**src/rtl/pc_seq_ctrl_pkg.sv**
```systemverilog
// Shared configuration for the PC sequencing controller: default
// parameters, FSM state encoding and the instruction step size.
package pc_seq_ctrl_pkg;

    localparam int          XLEN_DEF      = 32;
    localparam logic [31:0] BOOT_ADDR_DEF = 32'h0000_0000;
    localparam int          RAM_DEPTH_DEF = 4096;
    localparam int          INSN_BYTES    = 4;

    typedef enum logic [1:0] {
        ST_INIT  = 2'd0,
        ST_FETCH = 2'd1,
        ST_WAIT  = 2'd2,
        ST_DRAIN = 2'd3
    } pc_state_e;

endpackage

```
**src/rtl/pc_seq_ctrl_if.sv**
```systemverilog
// Fetch-side bus: the PC register handshake plus the instruction RAM
// request/ack. The controller is the master of this bundle.
interface pc_seq_ctrl_if #(
    parameter int XLEN = 32
);
    logic [XLEN-1:0] pc_addr;
    logic            pc_write_en;
    logic [XLEN-1:0] pc_write_addr;
    logic            imem_req;
    logic [XLEN-1:0] imem_addr;
    logic            imem_ack;

    modport master (
        input  pc_addr,
        input  imem_ack,
        output pc_write_en,
        output pc_write_addr,
        output imem_req,
        output imem_addr
    );

    modport slave (
        output pc_addr,
        output imem_ack,
        input  pc_write_en,
        input  pc_write_addr,
        input  imem_req,
        input  imem_addr
    );
endinterface

```
**src/rtl/pc_seq_ctrl_redirect_arb.sv**
```systemverilog
// Redirect priority select (trap > branch > jump) and the legality check
// applied to whatever address is about to be written into the PC.
// Trap vectors are trusted and bypass the check.
module pc_redirect_arb #(
    parameter int              XLEN      = 32,
    parameter logic [XLEN-1:0] BOOT_ADDR = '0,
    parameter int              RAM_DEPTH = 4096
) (
    input  logic            trap_req_i,
    input  logic [XLEN-1:0] trap_vec_i,
    input  logic            br_taken_i,
    input  logic [XLEN-1:0] br_target_i,
    input  logic            jmp_valid_i,
    input  logic [XLEN-1:0] jmp_target_i,
    output logic            redir_valid_o,
    output logic            redir_is_trap_o,
    output logic [XLEN-1:0] redir_target_o,
    input  logic [XLEN-1:0] cand_addr_i,
    input  logic            cand_exempt_i,
    input  logic            cand_wrap_i,
    output logic [XLEN-1:0] final_addr_o,
    output logic            fault_o
);

    localparam logic [XLEN:0] DEPTH_W = (XLEN+1)'(RAM_DEPTH);

    logic [XLEN-1:0] offset;
    logic            illegal;

    // Pick the single winning redirect source in fixed priority order.
    always_comb begin
        redir_valid_o   = 1'b0;
        redir_is_trap_o = 1'b0;
        redir_target_o  = '0;
        if (trap_req_i) begin
            redir_valid_o   = 1'b1;
            redir_is_trap_o = 1'b1;
            redir_target_o  = trap_vec_i;
        end else if (br_taken_i) begin
            redir_valid_o  = 1'b1;
            redir_target_o = br_target_i;
        end else if (jmp_valid_i) begin
            redir_valid_o  = 1'b1;
            redir_target_o = jmp_target_i;
        end
    end

    // Offset from the RAM base: targets below the base wrap to a huge
    // offset, so a single unsigned compare covers both ends of the window.
    always_comb begin
        offset       = cand_addr_i - BOOT_ADDR;
        illegal      = cand_wrap_i
                     || ({1'b0, offset} >= DEPTH_W)
                     || (cand_addr_i[1:0] != 2'b00);
        fault_o      = !cand_exempt_i && illegal;
        final_addr_o = fault_o ? trap_vec_i : cand_addr_i;
    end

endmodule

```
**src/rtl/pc_seq_ctrl.sv**
```systemverilog
// PC sequencing controller: issues instruction fetches, advances the PC on
// completion, and applies trap/branch/jump redirects. A redirect that
// arrives while a fetch is in flight is parked in pend_addr until the RAM
// acknowledges, so the bus never sees a request withdrawn mid-flight.
module pc_seq_ctrl
    import pc_seq_ctrl_pkg::*;
#(
    parameter int              XLEN      = XLEN_DEF,
    parameter logic [XLEN-1:0] BOOT_ADDR = XLEN'(BOOT_ADDR_DEF),
    parameter int              RAM_DEPTH = RAM_DEPTH_DEF
) (
    input  logic                 clk,
    input  logic                 rst_n,
    pc_seq_ctrl_if.master        bus,
    input  logic                 stall_i,
    input  logic                 trap_req_i,
    input  logic [XLEN-1:0]      trap_vec_i,
    input  logic                 br_taken_i,
    input  logic [XLEN-1:0]      br_target_i,
    input  logic                 jmp_valid_i,
    input  logic [XLEN-1:0]      jmp_target_i,
    output logic                 if_valid_o,
    output logic                 fetch_fault_o
);

    pc_state_e       state_q, state_d;
    logic [XLEN-1:0] pend_addr_q, pend_addr_d;
    logic            pend_trap_q, pend_trap_d;

    logic            redir_valid;
    logic            redir_is_trap;
    logic [XLEN-1:0] redir_target;
    logic [XLEN-1:0] final_addr;
    logic            arb_fault;

    logic            req_c;
    logic            we_c;
    logic            ifv_c;
    logic [XLEN-1:0] cand_addr;
    logic            cand_exempt;
    logic            cand_wrap;
    logic [XLEN-1:0] seq_addr;
    logic            seq_carry;
    logic            take_new;
    logic [XLEN-1:0] eff_addr;
    logic            eff_trap;

    pc_redirect_arb #(
        .XLEN      (XLEN),
        .BOOT_ADDR (BOOT_ADDR),
        .RAM_DEPTH (RAM_DEPTH)
    ) u_arb (
        .trap_req_i      (trap_req_i),
        .trap_vec_i      (trap_vec_i),
        .br_taken_i      (br_taken_i),
        .br_target_i     (br_target_i),
        .jmp_valid_i     (jmp_valid_i),
        .jmp_target_i    (jmp_target_i),
        .redir_valid_o   (redir_valid),
        .redir_is_trap_o (redir_is_trap),
        .redir_target_o  (redir_target),
        .cand_addr_i     (cand_addr),
        .cand_exempt_i   (cand_exempt),
        .cand_wrap_i     (cand_wrap),
        .final_addr_o    (final_addr),
        .fault_o         (arb_fault)
    );

    // Next-state and per-cycle strobes; completions and redirects act in
    // the same cycle as the ack so a zero-wait RAM streams one word a cycle.
    always_comb begin
        state_d     = state_q;
        pend_addr_d = pend_addr_q;
        pend_trap_d = pend_trap_q;
        req_c       = 1'b0;
        we_c        = 1'b0;
        ifv_c       = 1'b0;
        cand_addr   = bus.pc_addr;
        cand_exempt = 1'b0;
        cand_wrap   = 1'b0;
        {seq_carry, seq_addr} = {1'b0, bus.pc_addr} + (XLEN+1)'(INSN_BYTES);
        take_new    = redir_valid && (!pend_trap_q || redir_is_trap);
        eff_addr    = take_new ? redir_target  : pend_addr_q;
        eff_trap    = take_new ? redir_is_trap : pend_trap_q;

        case (state_q)
            ST_INIT: begin
                we_c        = 1'b1;
                cand_addr   = BOOT_ADDR;
                cand_exempt = 1'b1;
                state_d     = ST_FETCH;
            end
            ST_FETCH: begin
                req_c = !stall_i;
                if (redir_valid) begin
                    if (req_c && !bus.imem_ack) begin
                        pend_addr_d = redir_target;
                        pend_trap_d = redir_is_trap;
                        state_d     = ST_DRAIN;
                    end else begin
                        we_c        = 1'b1;
                        cand_addr   = redir_target;
                        cand_exempt = redir_is_trap;
                    end
                end else if (req_c) begin
                    if (bus.imem_ack) begin
                        we_c      = 1'b1;
                        ifv_c     = 1'b1;
                        cand_addr = seq_addr;
                        cand_wrap = seq_carry;
                    end else begin
                        state_d = ST_WAIT;
                    end
                end
            end
            ST_WAIT: begin
                req_c = 1'b1;
                if (redir_valid) begin
                    if (bus.imem_ack) begin
                        we_c        = 1'b1;
                        cand_addr   = redir_target;
                        cand_exempt = redir_is_trap;
                        state_d     = ST_FETCH;
                    end else begin
                        pend_addr_d = redir_target;
                        pend_trap_d = redir_is_trap;
                        state_d     = ST_DRAIN;
                    end
                end else if (bus.imem_ack) begin
                    we_c      = 1'b1;
                    ifv_c     = 1'b1;
                    cand_addr = seq_addr;
                    cand_wrap = seq_carry;
                    state_d   = ST_FETCH;
                end
            end
            ST_DRAIN: begin
                req_c = 1'b1;
                if (bus.imem_ack) begin
                    we_c        = 1'b1;
                    cand_addr   = eff_addr;
                    cand_exempt = eff_trap;
                    state_d     = ST_FETCH;
                end else begin
                    pend_addr_d = eff_addr;
                    pend_trap_d = eff_trap;
                end
            end
            default: state_d = ST_INIT;
        endcase
    end

    // State and parked redirect; reset drops everything in flight.
    always_ff @(posedge clk or negedge rst_n) begin
        if (!rst_n) begin
            state_q     <= ST_INIT;
            pend_addr_q <= '0;
            pend_trap_q <= 1'b0;
        end else begin
            state_q     <= state_d;
            pend_addr_q <= pend_addr_d;
            pend_trap_q <= pend_trap_d;
        end
    end

    // Outputs are forced quiet while reset is asserted so they drop at once.
    always_comb begin
        bus.imem_req      = rst_n && req_c;
        bus.pc_write_en   = rst_n && we_c;
        if_valid_o        = rst_n && ifv_c;
        fetch_fault_o     = rst_n && we_c && arb_fault;
        bus.imem_addr     = rst_n ? bus.pc_addr : BOOT_ADDR;
        if (!rst_n)
            bus.pc_write_addr = BOOT_ADDR;
        else if (we_c)
            bus.pc_write_addr = final_addr;
        else
            bus.pc_write_addr = bus.pc_addr;
    end

endmodule

```
**src/flat_wrapper.sv**
```systemverilog
// flat-port wrapper written by rule: the top's interface ports become plain ports
module pc_seq_ctrl_flat import pc_seq_ctrl_pkg::*;
#(
    parameter int              XLEN      = XLEN_DEF,
    parameter logic [XLEN-1:0] BOOT_ADDR = XLEN'(BOOT_ADDR_DEF),
    parameter int              RAM_DEPTH = RAM_DEPTH_DEF
)
  (clk, rst_n, stall_i, trap_req_i, trap_vec_i, br_taken_i, br_target_i, jmp_valid_i, jmp_target_i, if_valid_o, fetch_fault_o, bus_pc_addr, bus_imem_ack, bus_pc_write_en, bus_pc_write_addr, bus_imem_req, bus_imem_addr);
  pc_seq_ctrl_if #(.XLEN(XLEN)) bus_i ();
  input  logic clk;
  input  logic rst_n;
  input  logic stall_i;
  input  logic trap_req_i;
  input  logic [XLEN-1:0] trap_vec_i;
  input  logic br_taken_i;
  input  logic [XLEN-1:0] br_target_i;
  input  logic jmp_valid_i;
  input  logic [XLEN-1:0] jmp_target_i;
  output logic if_valid_o;
  output logic fetch_fault_o;
  input wire logic [$bits(bus_i.pc_addr)-1:0] bus_pc_addr;
  input wire logic [$bits(bus_i.imem_ack)-1:0] bus_imem_ack;
  output wire logic [$bits(bus_i.pc_write_en)-1:0] bus_pc_write_en;
  output wire logic [$bits(bus_i.pc_write_addr)-1:0] bus_pc_write_addr;
  output wire logic [$bits(bus_i.imem_req)-1:0] bus_imem_req;
  output wire logic [$bits(bus_i.imem_addr)-1:0] bus_imem_addr;
  assign bus_i.pc_addr = bus_pc_addr;
  assign bus_i.imem_ack = bus_imem_ack;
  assign bus_pc_write_en = bus_i.pc_write_en;
  assign bus_pc_write_addr = bus_i.pc_write_addr;
  assign bus_imem_req = bus_i.imem_req;
  assign bus_imem_addr = bus_i.imem_addr;
  pc_seq_ctrl #(.XLEN(XLEN), .BOOT_ADDR(BOOT_ADDR), .RAM_DEPTH(RAM_DEPTH)) u_core (.clk(clk), .rst_n(rst_n), .bus(bus_i), .stall_i(stall_i), .trap_req_i(trap_req_i), .trap_vec_i(trap_vec_i), .br_taken_i(br_taken_i), .br_target_i(br_target_i), .jmp_valid_i(jmp_valid_i), .jmp_target_i(jmp_target_i), .if_valid_o(if_valid_o), .fetch_fault_o(fetch_fault_o));
endmodule
```
**config.mk**
```make
export PLATFORM = asap7
export DESIGN_NAME = pc_seq_ctrl_flat
export DESIGN_NICKNAME = d
export VERILOG_FILES = /design/src/rtl/pc_seq_ctrl_pkg.sv /design/src/rtl/pc_seq_ctrl_if.sv /design/src/rtl/pc_seq_ctrl_redirect_arb.sv /design/src/rtl/pc_seq_ctrl.sv /design/src/flat_wrapper.sv
export SDC_FILE = /design/constraint.sdc
export NUM_CORES = 1
export LEC_CHECK = 0
export BUFFER_PORTS_ARGS = -buffer_cell BUFx4_ASAP7_75t_R
export CAP_MARGIN = 10
export CELL_PAD_IN_SITES_DETAIL_PLACEMENT = 2
export CELL_PAD_IN_SITES_GLOBAL_PLACEMENT = 2
export CORE_ASPECT_RATIO = 0.75
export CORE_UTILIZATION = 35
export CORNER = TC
export CTS_CLUSTER_SIZE = 25
export DETAILED_ROUTE_END_ITERATION = 16
export PLACE_DENSITY = 0.88
export SLEW_MARGIN = 5
export SYNTH_ARGS = -nofsm -noshare
export SYNTH_HDL_FRONTEND = slang
export SYNTH_SLANG_ARGS = --single-unit
```
**constraint.sdc**
```tcl
# times in ps, capacitances in fF
create_clock -name clk -period 580 [get_ports clk]
set_input_delay 29 -clock clk [delete_from_list [all_inputs] [get_ports clk]]
set_output_delay 29 -clock clk [all_outputs]
set_load 0.5 [all_outputs]
```
# Word level (Yosys, flattened, before mapping)
# Cells that the tools add are included.
[word_totals]
reg_bits = 35
out_inout_bits = 68
[op_classes]
eq_ne = 11
mux = 61
magnitude_cmp = 1
add_sub_neg = 1
reduce_logical = 20
[op_table]
columns = ["op", "n"]
rows = [
  ["2-to-1 mux 32 bit", 20],
  ["case mux 32 bit (4 select lines)", 1],
  ["case mux 32 bit (3 select lines)", 1],
  ["adder 32 x 3 -> 33 bit, second input constant", 1],
  ["greater-or-equal comparator 32 x 13 -> 1 bit, second input constant", 1],
  ["2-to-1 mux 1 bit", 25],
  ["2-to-1 mux 2 bit", 7],
  ["case mux 2 bit (4 select lines)", 1],
  ["logical AND 1 bit", 7],
  ["!= test 2 x 1 -> 1 bit, second input constant", 3],
  ["!= test 3 x 2 -> 1 bit, second input constant", 2],
  ["case mux 1 bit (2 select lines)", 3],
  ["case mux 1 bit (3 select lines)", 2],
  ["AND reduction 6 bit", 1],
  ["equality test 2 bit, second input constant", 2],
  ["logical NOT 1 bit", 4],
  ["!= test 2 bit, second input constant", 2],
  ["case mux 1 bit (4 select lines)", 1],
  ["logical OR 1 bit", 3],
  ["!= test 3 bit, second input constant", 1],
  ["AND reduction 3 bit", 1],
  ["nonzero test 3 bit", 1],
  ["equality test 2 x 1 -> 1 bit, second input constant", 1],
  ["logical NOT 2 bit", 1],
  ["2 further kinds", 2],
]

# Depth between registers and ports, before layout
[depth]
word_depth = 14
depth_mapped = 14
depth_no_buf = 10

# Hierarchy
# Synthesis repeated with hierarchy kept, for this count alone.
[unflattened]
cells_unflattened = 960
hier_area_um2 = 104.772
[by_module_without_submodules]
columns = ["mod", "area_per_inst_um2", "n_inst", "cells_each"]
rows = [
  ["pc_seq_ctrl", 83.091, 1, 754],
  ["pc_redirect_arb", 21.680, 1, 206],
]

# Worst setup path after synthesis
# OpenSTA, ideal clock, no wires.
[synth_path]
path_kind = "input to output"
startpoint = "in bus_pc_addr[10]"
endpoint = "out bus_pc_write_addr[4]"
stages = 13
required_ps = 551.0
slack_ps = 121.9
path_buffers = 3
t_arrival_ps = 429.1
path_cell_list = "BUFx6f AND4x1 BUFx3 AND5x1 XNOR2x2 OA211x2 AOI211x1 AND4x1 AND5x2 AO21x2 BUFx6f AND3x1 AO221x2"
[synth_between]
elab_chain_cells = 12
elab_cells_between_ends = 21
classes_between = "add/sub: 1; order compare: 1; mux: 16; reduce/logical: 3"
[synth_rtl]
columns = ["element", "line", "text"]
rows = [
  ["start, declared", "flat_wrapper.sv:21", "input wire logic [$bits(bus_i.pc_addr)-1:0] bus_pc_addr;"],
  ["adder 32 x 3 -> 33 bit", "pc_seq_ctrl.sv:81", "{seq_carry, seq_addr} = {1'b0, bus.pc_addr} + (XLEN+1)'(INSN_BYTES);"],
  ["2-to-1 mux 32 bit", "pc_seq_ctrl.sv:106, pc_seq_ctrl.sv:129", ""],
  ["2-to-1 mux 32 bit", "pc_seq_ctrl.sv:105", "end else if (req_c) begin"],
  ["2-to-1 mux 32 bit", "pc_seq_ctrl.sv:95", "if (redir_valid) begin"],
  ["case mux 32 bit (4 select lines)", "pc_seq_ctrl.sv:86", "case (state_q)"],
  ["greater-or-equal comparator 32 x 13 -> 1 bit", "pc_seq_ctrl_redirect_arb.sv:53", "|| ({1'b0, offset} >= DEPTH_W)"],
  ["logical OR 1 bit (*)", "pc_seq_ctrl_redirect_arb.sv:53", ""],
  ["logical OR 1 bit (*)", "pc_seq_ctrl_redirect_arb.sv:54", "|| (cand_addr_i[1:0] != 2'b00);"],
  ["logical AND 1 bit (*)", "pc_seq_ctrl_redirect_arb.sv:55", "fault_o = !cand_exempt_i && illegal;"],
  ["2-to-1 mux 32 bit (*)", "pc_seq_ctrl_redirect_arb.sv:56", "final_addr_o = fault_o ? trap_vec_i : cand_addr_i;"],
  ["2-to-1 mux 32 bit (*)", "pc_seq_ctrl.sv:175", "else if (we_c)"],
  ["2-to-1 mux 32 bit (*)", "pc_seq_ctrl.sv:173", "if (!rst_n)"],
  ["end, declared", "flat_wrapper.sv:24", "output wire logic [$bits(bus_i.pc_write_addr)-1:0] bus_pc_write_addr;"],
]
# Mark *: on every way between the ends. The rest lies on a longest branch, timed or not.

# Final worst setup path
[layout_path]
startpoint = "reg u_core.pend_trap_q"
endpoint = "out bus_pc_write_addr[11]"
[layout_between]
elab_chain_cells = 13
elab_cells_between_ends = 18
classes_between = "order compare: 1; mux: 9; reduce/logical: 8"
[layout_rtl]
columns = ["element", "line", "text"]
rows = [
  ["start, declared", "pc_seq_ctrl.sv:28", "logic pend_trap_q, pend_trap_d;"],
  ["start signal, assigned", "pc_seq_ctrl.sv:162", "pend_trap_q <= pend_trap_d;"],
  ["logical NOT 1 bit", "pc_seq_ctrl.sv:82", "take_new = redir_valid && (!pend_trap_q || redir_is_trap);"],
  ["logical OR 1 bit", "pc_seq_ctrl.sv:82", ""],
  ["logical AND 1 bit", "pc_seq_ctrl.sv:82", ""],
  ["2-to-1 mux 32 bit", "pc_seq_ctrl.sv:83", "eff_addr = take_new ? redir_target : pend_addr_q;"],
  ["2-to-1 mux 32 bit", "pc_seq_ctrl.sv:139", "if (bus.imem_ack) begin"],
  ["case mux 32 bit (4 select lines)", "pc_seq_ctrl.sv:86", ""],
  ["greater-or-equal comparator 32 x 13 -> 1 bit", "pc_seq_ctrl_redirect_arb.sv:53", ""],
  ["logical OR 1 bit", "pc_seq_ctrl_redirect_arb.sv:53", ""],
  ["logical OR 1 bit", "pc_seq_ctrl_redirect_arb.sv:54", ""],
  ["logical AND 1 bit", "pc_seq_ctrl_redirect_arb.sv:55", ""],
  ["2-to-1 mux 32 bit (*)", "pc_seq_ctrl_redirect_arb.sv:56", ""],
  ["2-to-1 mux 32 bit (*)", "pc_seq_ctrl.sv:175", ""],
  ["2-to-1 mux 32 bit (*)", "pc_seq_ctrl.sv:173", ""],
]
# Marked as above.

==> results.ini <==
[power_and_ir_drop]
leakage_nw = 123
total_power_mw = 0.432
sw_frac_of_total = 0.440
p_clk_frac = 0.117
p_int_mw = 0.242
ir_worst_vdd_mv = 0.895
comb_power_share = 0.682
p_per_area_nw_per_um2 = 2990
power_switching_mw = 0.190
pwr-share-seq = 0.201

[setup_path]
reg2reg_depth = 9
crit_type = register to output port
critical_path.max_stage_delay_ps = 75
crit_slowest_cell = DFFASRHQNx1
cp.required_ps = 551
crit_path_start_kind = register
crit_chain = OAI21x1 > BUFx3 > AND2x6 > OR4x1 > OA211x2 > OA211x2 > AND4x1 > AND5x2 > BUFx6f > AO21x2 > OA211x2 > AO221x1 > BUFx4
path_depth = 13
crit_top_cell = OA211x2
worstPathArrival_ps = 544
cp-end-kind = output port
cp.buffers_inverters = 3
critPathTopFamily = compound AO/OA/AOI/OAI gates
critPathMaxFanout = 7

[timing]
worstMarginPinSlew_ps = 198
period_share = 0.988
fin_skew_ps = 4.03
holdWs_ps = 15.1
fin_crit_ps = 573
fmax_mhz = 1750
hold_viol_final = 0
slew_headroom = 0.380
rsz0062_at_grt = false
finalSetupTns_ps = 0
maxSlewViolCount = 0
finalSetupViolations = 0

[layout]
final_cell_mix = BUFx4 (207), AO21x1 (113), AND2x2 (105)
final_nets = 1425
num-fill-cells = 2160
antennaDiodeCount = 0
postLayoutCoreUtil = 0.436
stdcell_area_sq_um = 145
drive_gt1_frac = 0.467
syn_to_final_growth_pct = 22.5
layout_commonest_cell = BUFx4

[outcome]
status = finished clean

[routing]
vias = 13300
via_per_inst = 9.45
drt_first_pass_iters = 5
wl_per_cell_um = 3.91
wl_mm = 5.50
drc_errors = 0
ant_nets = 0
drt_iter0_drc = 422

[grt]
grt_max_degree = 63
grt_pass1_wl_mm = 7.60
overflow = 0
grtUsageTotal = 0.151
grt_pass1_vias = 11600

[place]
port_buffers = 202
dpl-instance-area_sq_um = 141
dpl.hpwl_mm = 4.24
gp_congestion = 0.682

[clock_tree]
cts_root_buf = BUFx4
cts_buffers = 5
clock_latency_ps = 59
cts_tree = done
clockBufferDepth = 2
htree_levels = 2
clk_pin_slew_ps = 28
cts.sinks = 35

[synthesis]
synth-seq-cells = 35
synth_compound_area_frac = 0.412
synth-xor-area-share = 0.0192
synth_adder_area_share = 0
syn_avg_cell_area_sq_um = 0.110
synthFlopType = DFFASRHQNx1
syn_inst = 1077
synth_comb_area_leader = compound AO/OA/AOI/OAI gates
ys_warn_count = 1
syn_area_sq_um = 118
yosysUniqueCellTypes = 47
async_flop_share = 1.00
yosys.area_share.simple = 0.354
ys_seq_area_frac = 0.112

[die]
start_util = 0.356
die-area_sq_um = 415
fp-row-count = 58
ios = 203
core_sq_um = 331
dieHeight_um = 17.9
chipWidth_um = 23.2

[flow_run]
cap_violations = 0

[worst_hold_path]
hp-class = primary input to async pin

==> cells by family (layout without fill, tap and decap cells) <==
kind of cell,count (synthesis),after routing
and+or+nand+nor,443,443
AOI/OAI and AO/OA,406,407
buffers and inverters,178,357
other,1,35
DFF,35,35
xor gates and xnor gates,14,14
==> final timing paths <==
path                                        startpoint                endpoint  slack, ps
worst max-delay path                u_core.pend_trap_q   bus_pc_write_addr[11]          7
worst min-delay path                             rst_n   u_core.pend_addr_q[6]         15
worst max register to register       u_core.state_q[1]  u_core.pend_addr_q[28]        159
worst min register to register  u_core.pend_addr_q[24]  u_core.pend_addr_q[24]         56
max in group asynchronous                        rst_n  u_core.pend_addr_q[19]        468
min in group clk                         trap_vec_i[1]   u_core.pend_addr_q[1]         16
==> cells in the mapped netlist (18+ instances only) <==
| library cell | count | area, sq um |
|---|---|---|
| AND2x2 | 109 | 9.54 |
| AND3x1 | 93 | 8.14 |
| AND4x1 | 52 | 5.31 |
| AO21x1 | 113 | 9.89 |
| AO221x1 | 43 | 6.27 |
| AOI21x1 | 34 | 3.97 |
| BUFx2 | 94 | 6.85 |
| BUFx3 | 18 | 1.57 |
| DFFASRHQNx1 | 35 | 13.3 |
| INVx1 | 56 | 2.45 |
| NAND2x1 | 46 | 4.02 |
| NOR2x1 | 34 | 2.97 |
| OA211x2 | 52 | 6.07 |
| OA21x2 | 65 | 6.63 |
| OAI21x1 | 20 | 2.33 |
| OR2x2 | 19 | 1.66 |
| OR3x1 | 40 | 3.50 |
==> power by group through the flow <==
stage,registers [mW],clock network (mW),logic [mW]
finish,0.0871,0.0506,0.295
global route,0.0877,0.0526,0.302
CTS,0.0867,0.0502,0.283
detailed placement,0.0887,0,0.278
global placement,0.0882,0,0.276
floorplan,0.0876,0,0.193
==> what timing repair did <==
action,4_1_cts,5_1_grt
cloned,1,0
pin swaps,2,9
hold buffers,1,1
resized for setup,11,12
setup buffers,7,15
hold endpoints to repair,13,2
endpoints found under the setup margin,33,23
==> per-stage QoR <==
step           setup slack, ps  std cells
6_report                  6.94       1407
5_1_grt                  0.535       1407
4_1_cts                  -2.81       1391
3_5_place_dp              21.3       1374
3_3_place_gp              23.7       1374
2_1_floorplan              122       1111
==> routing by layer <==
metal,global-route usage,up-vias,routed length [um]
M7,0,-,0
M3,0.270,1460,2350
M2,0.365,7192,1910
M6,0,2,8
M1,-,4432,-
M4,0.0818,198,1060
M5,0.0272,10,167
==> worst reg2reg max path: stages (launching register included) <==
cell         delay (ps)
DFFASRHQNx1          76
BUFx3                28
INVx2                21
BUFx3                34
NAND2x2              23
AO21x1               39
OA211x2              42
INVx1                60
BUFx3                57
AO21x1               27
==> registers in the layout, summed over array words and instances (netlist names) <==
signal              cells
u_core.state_q          2
u_core.pend_addr_q     32
u_core.pend_trap_q      1
==> final cells by class <==
class	count	area (sq um)	share of cell area
multi-input cells	864	93.2	0.645
repair buffers	292	29.9	0.206
flip-flops and latches	35	13.3	0.0918
well taps	116	3.38	0.0234
inverters	57	2.52	0.0174
tie cells	35	1.53	0.0106
clock buffers	5	0.510	0.00353
clock inverters	3	0.292	0.00202
Note: power is estimated with default switching activity, not from simulation.
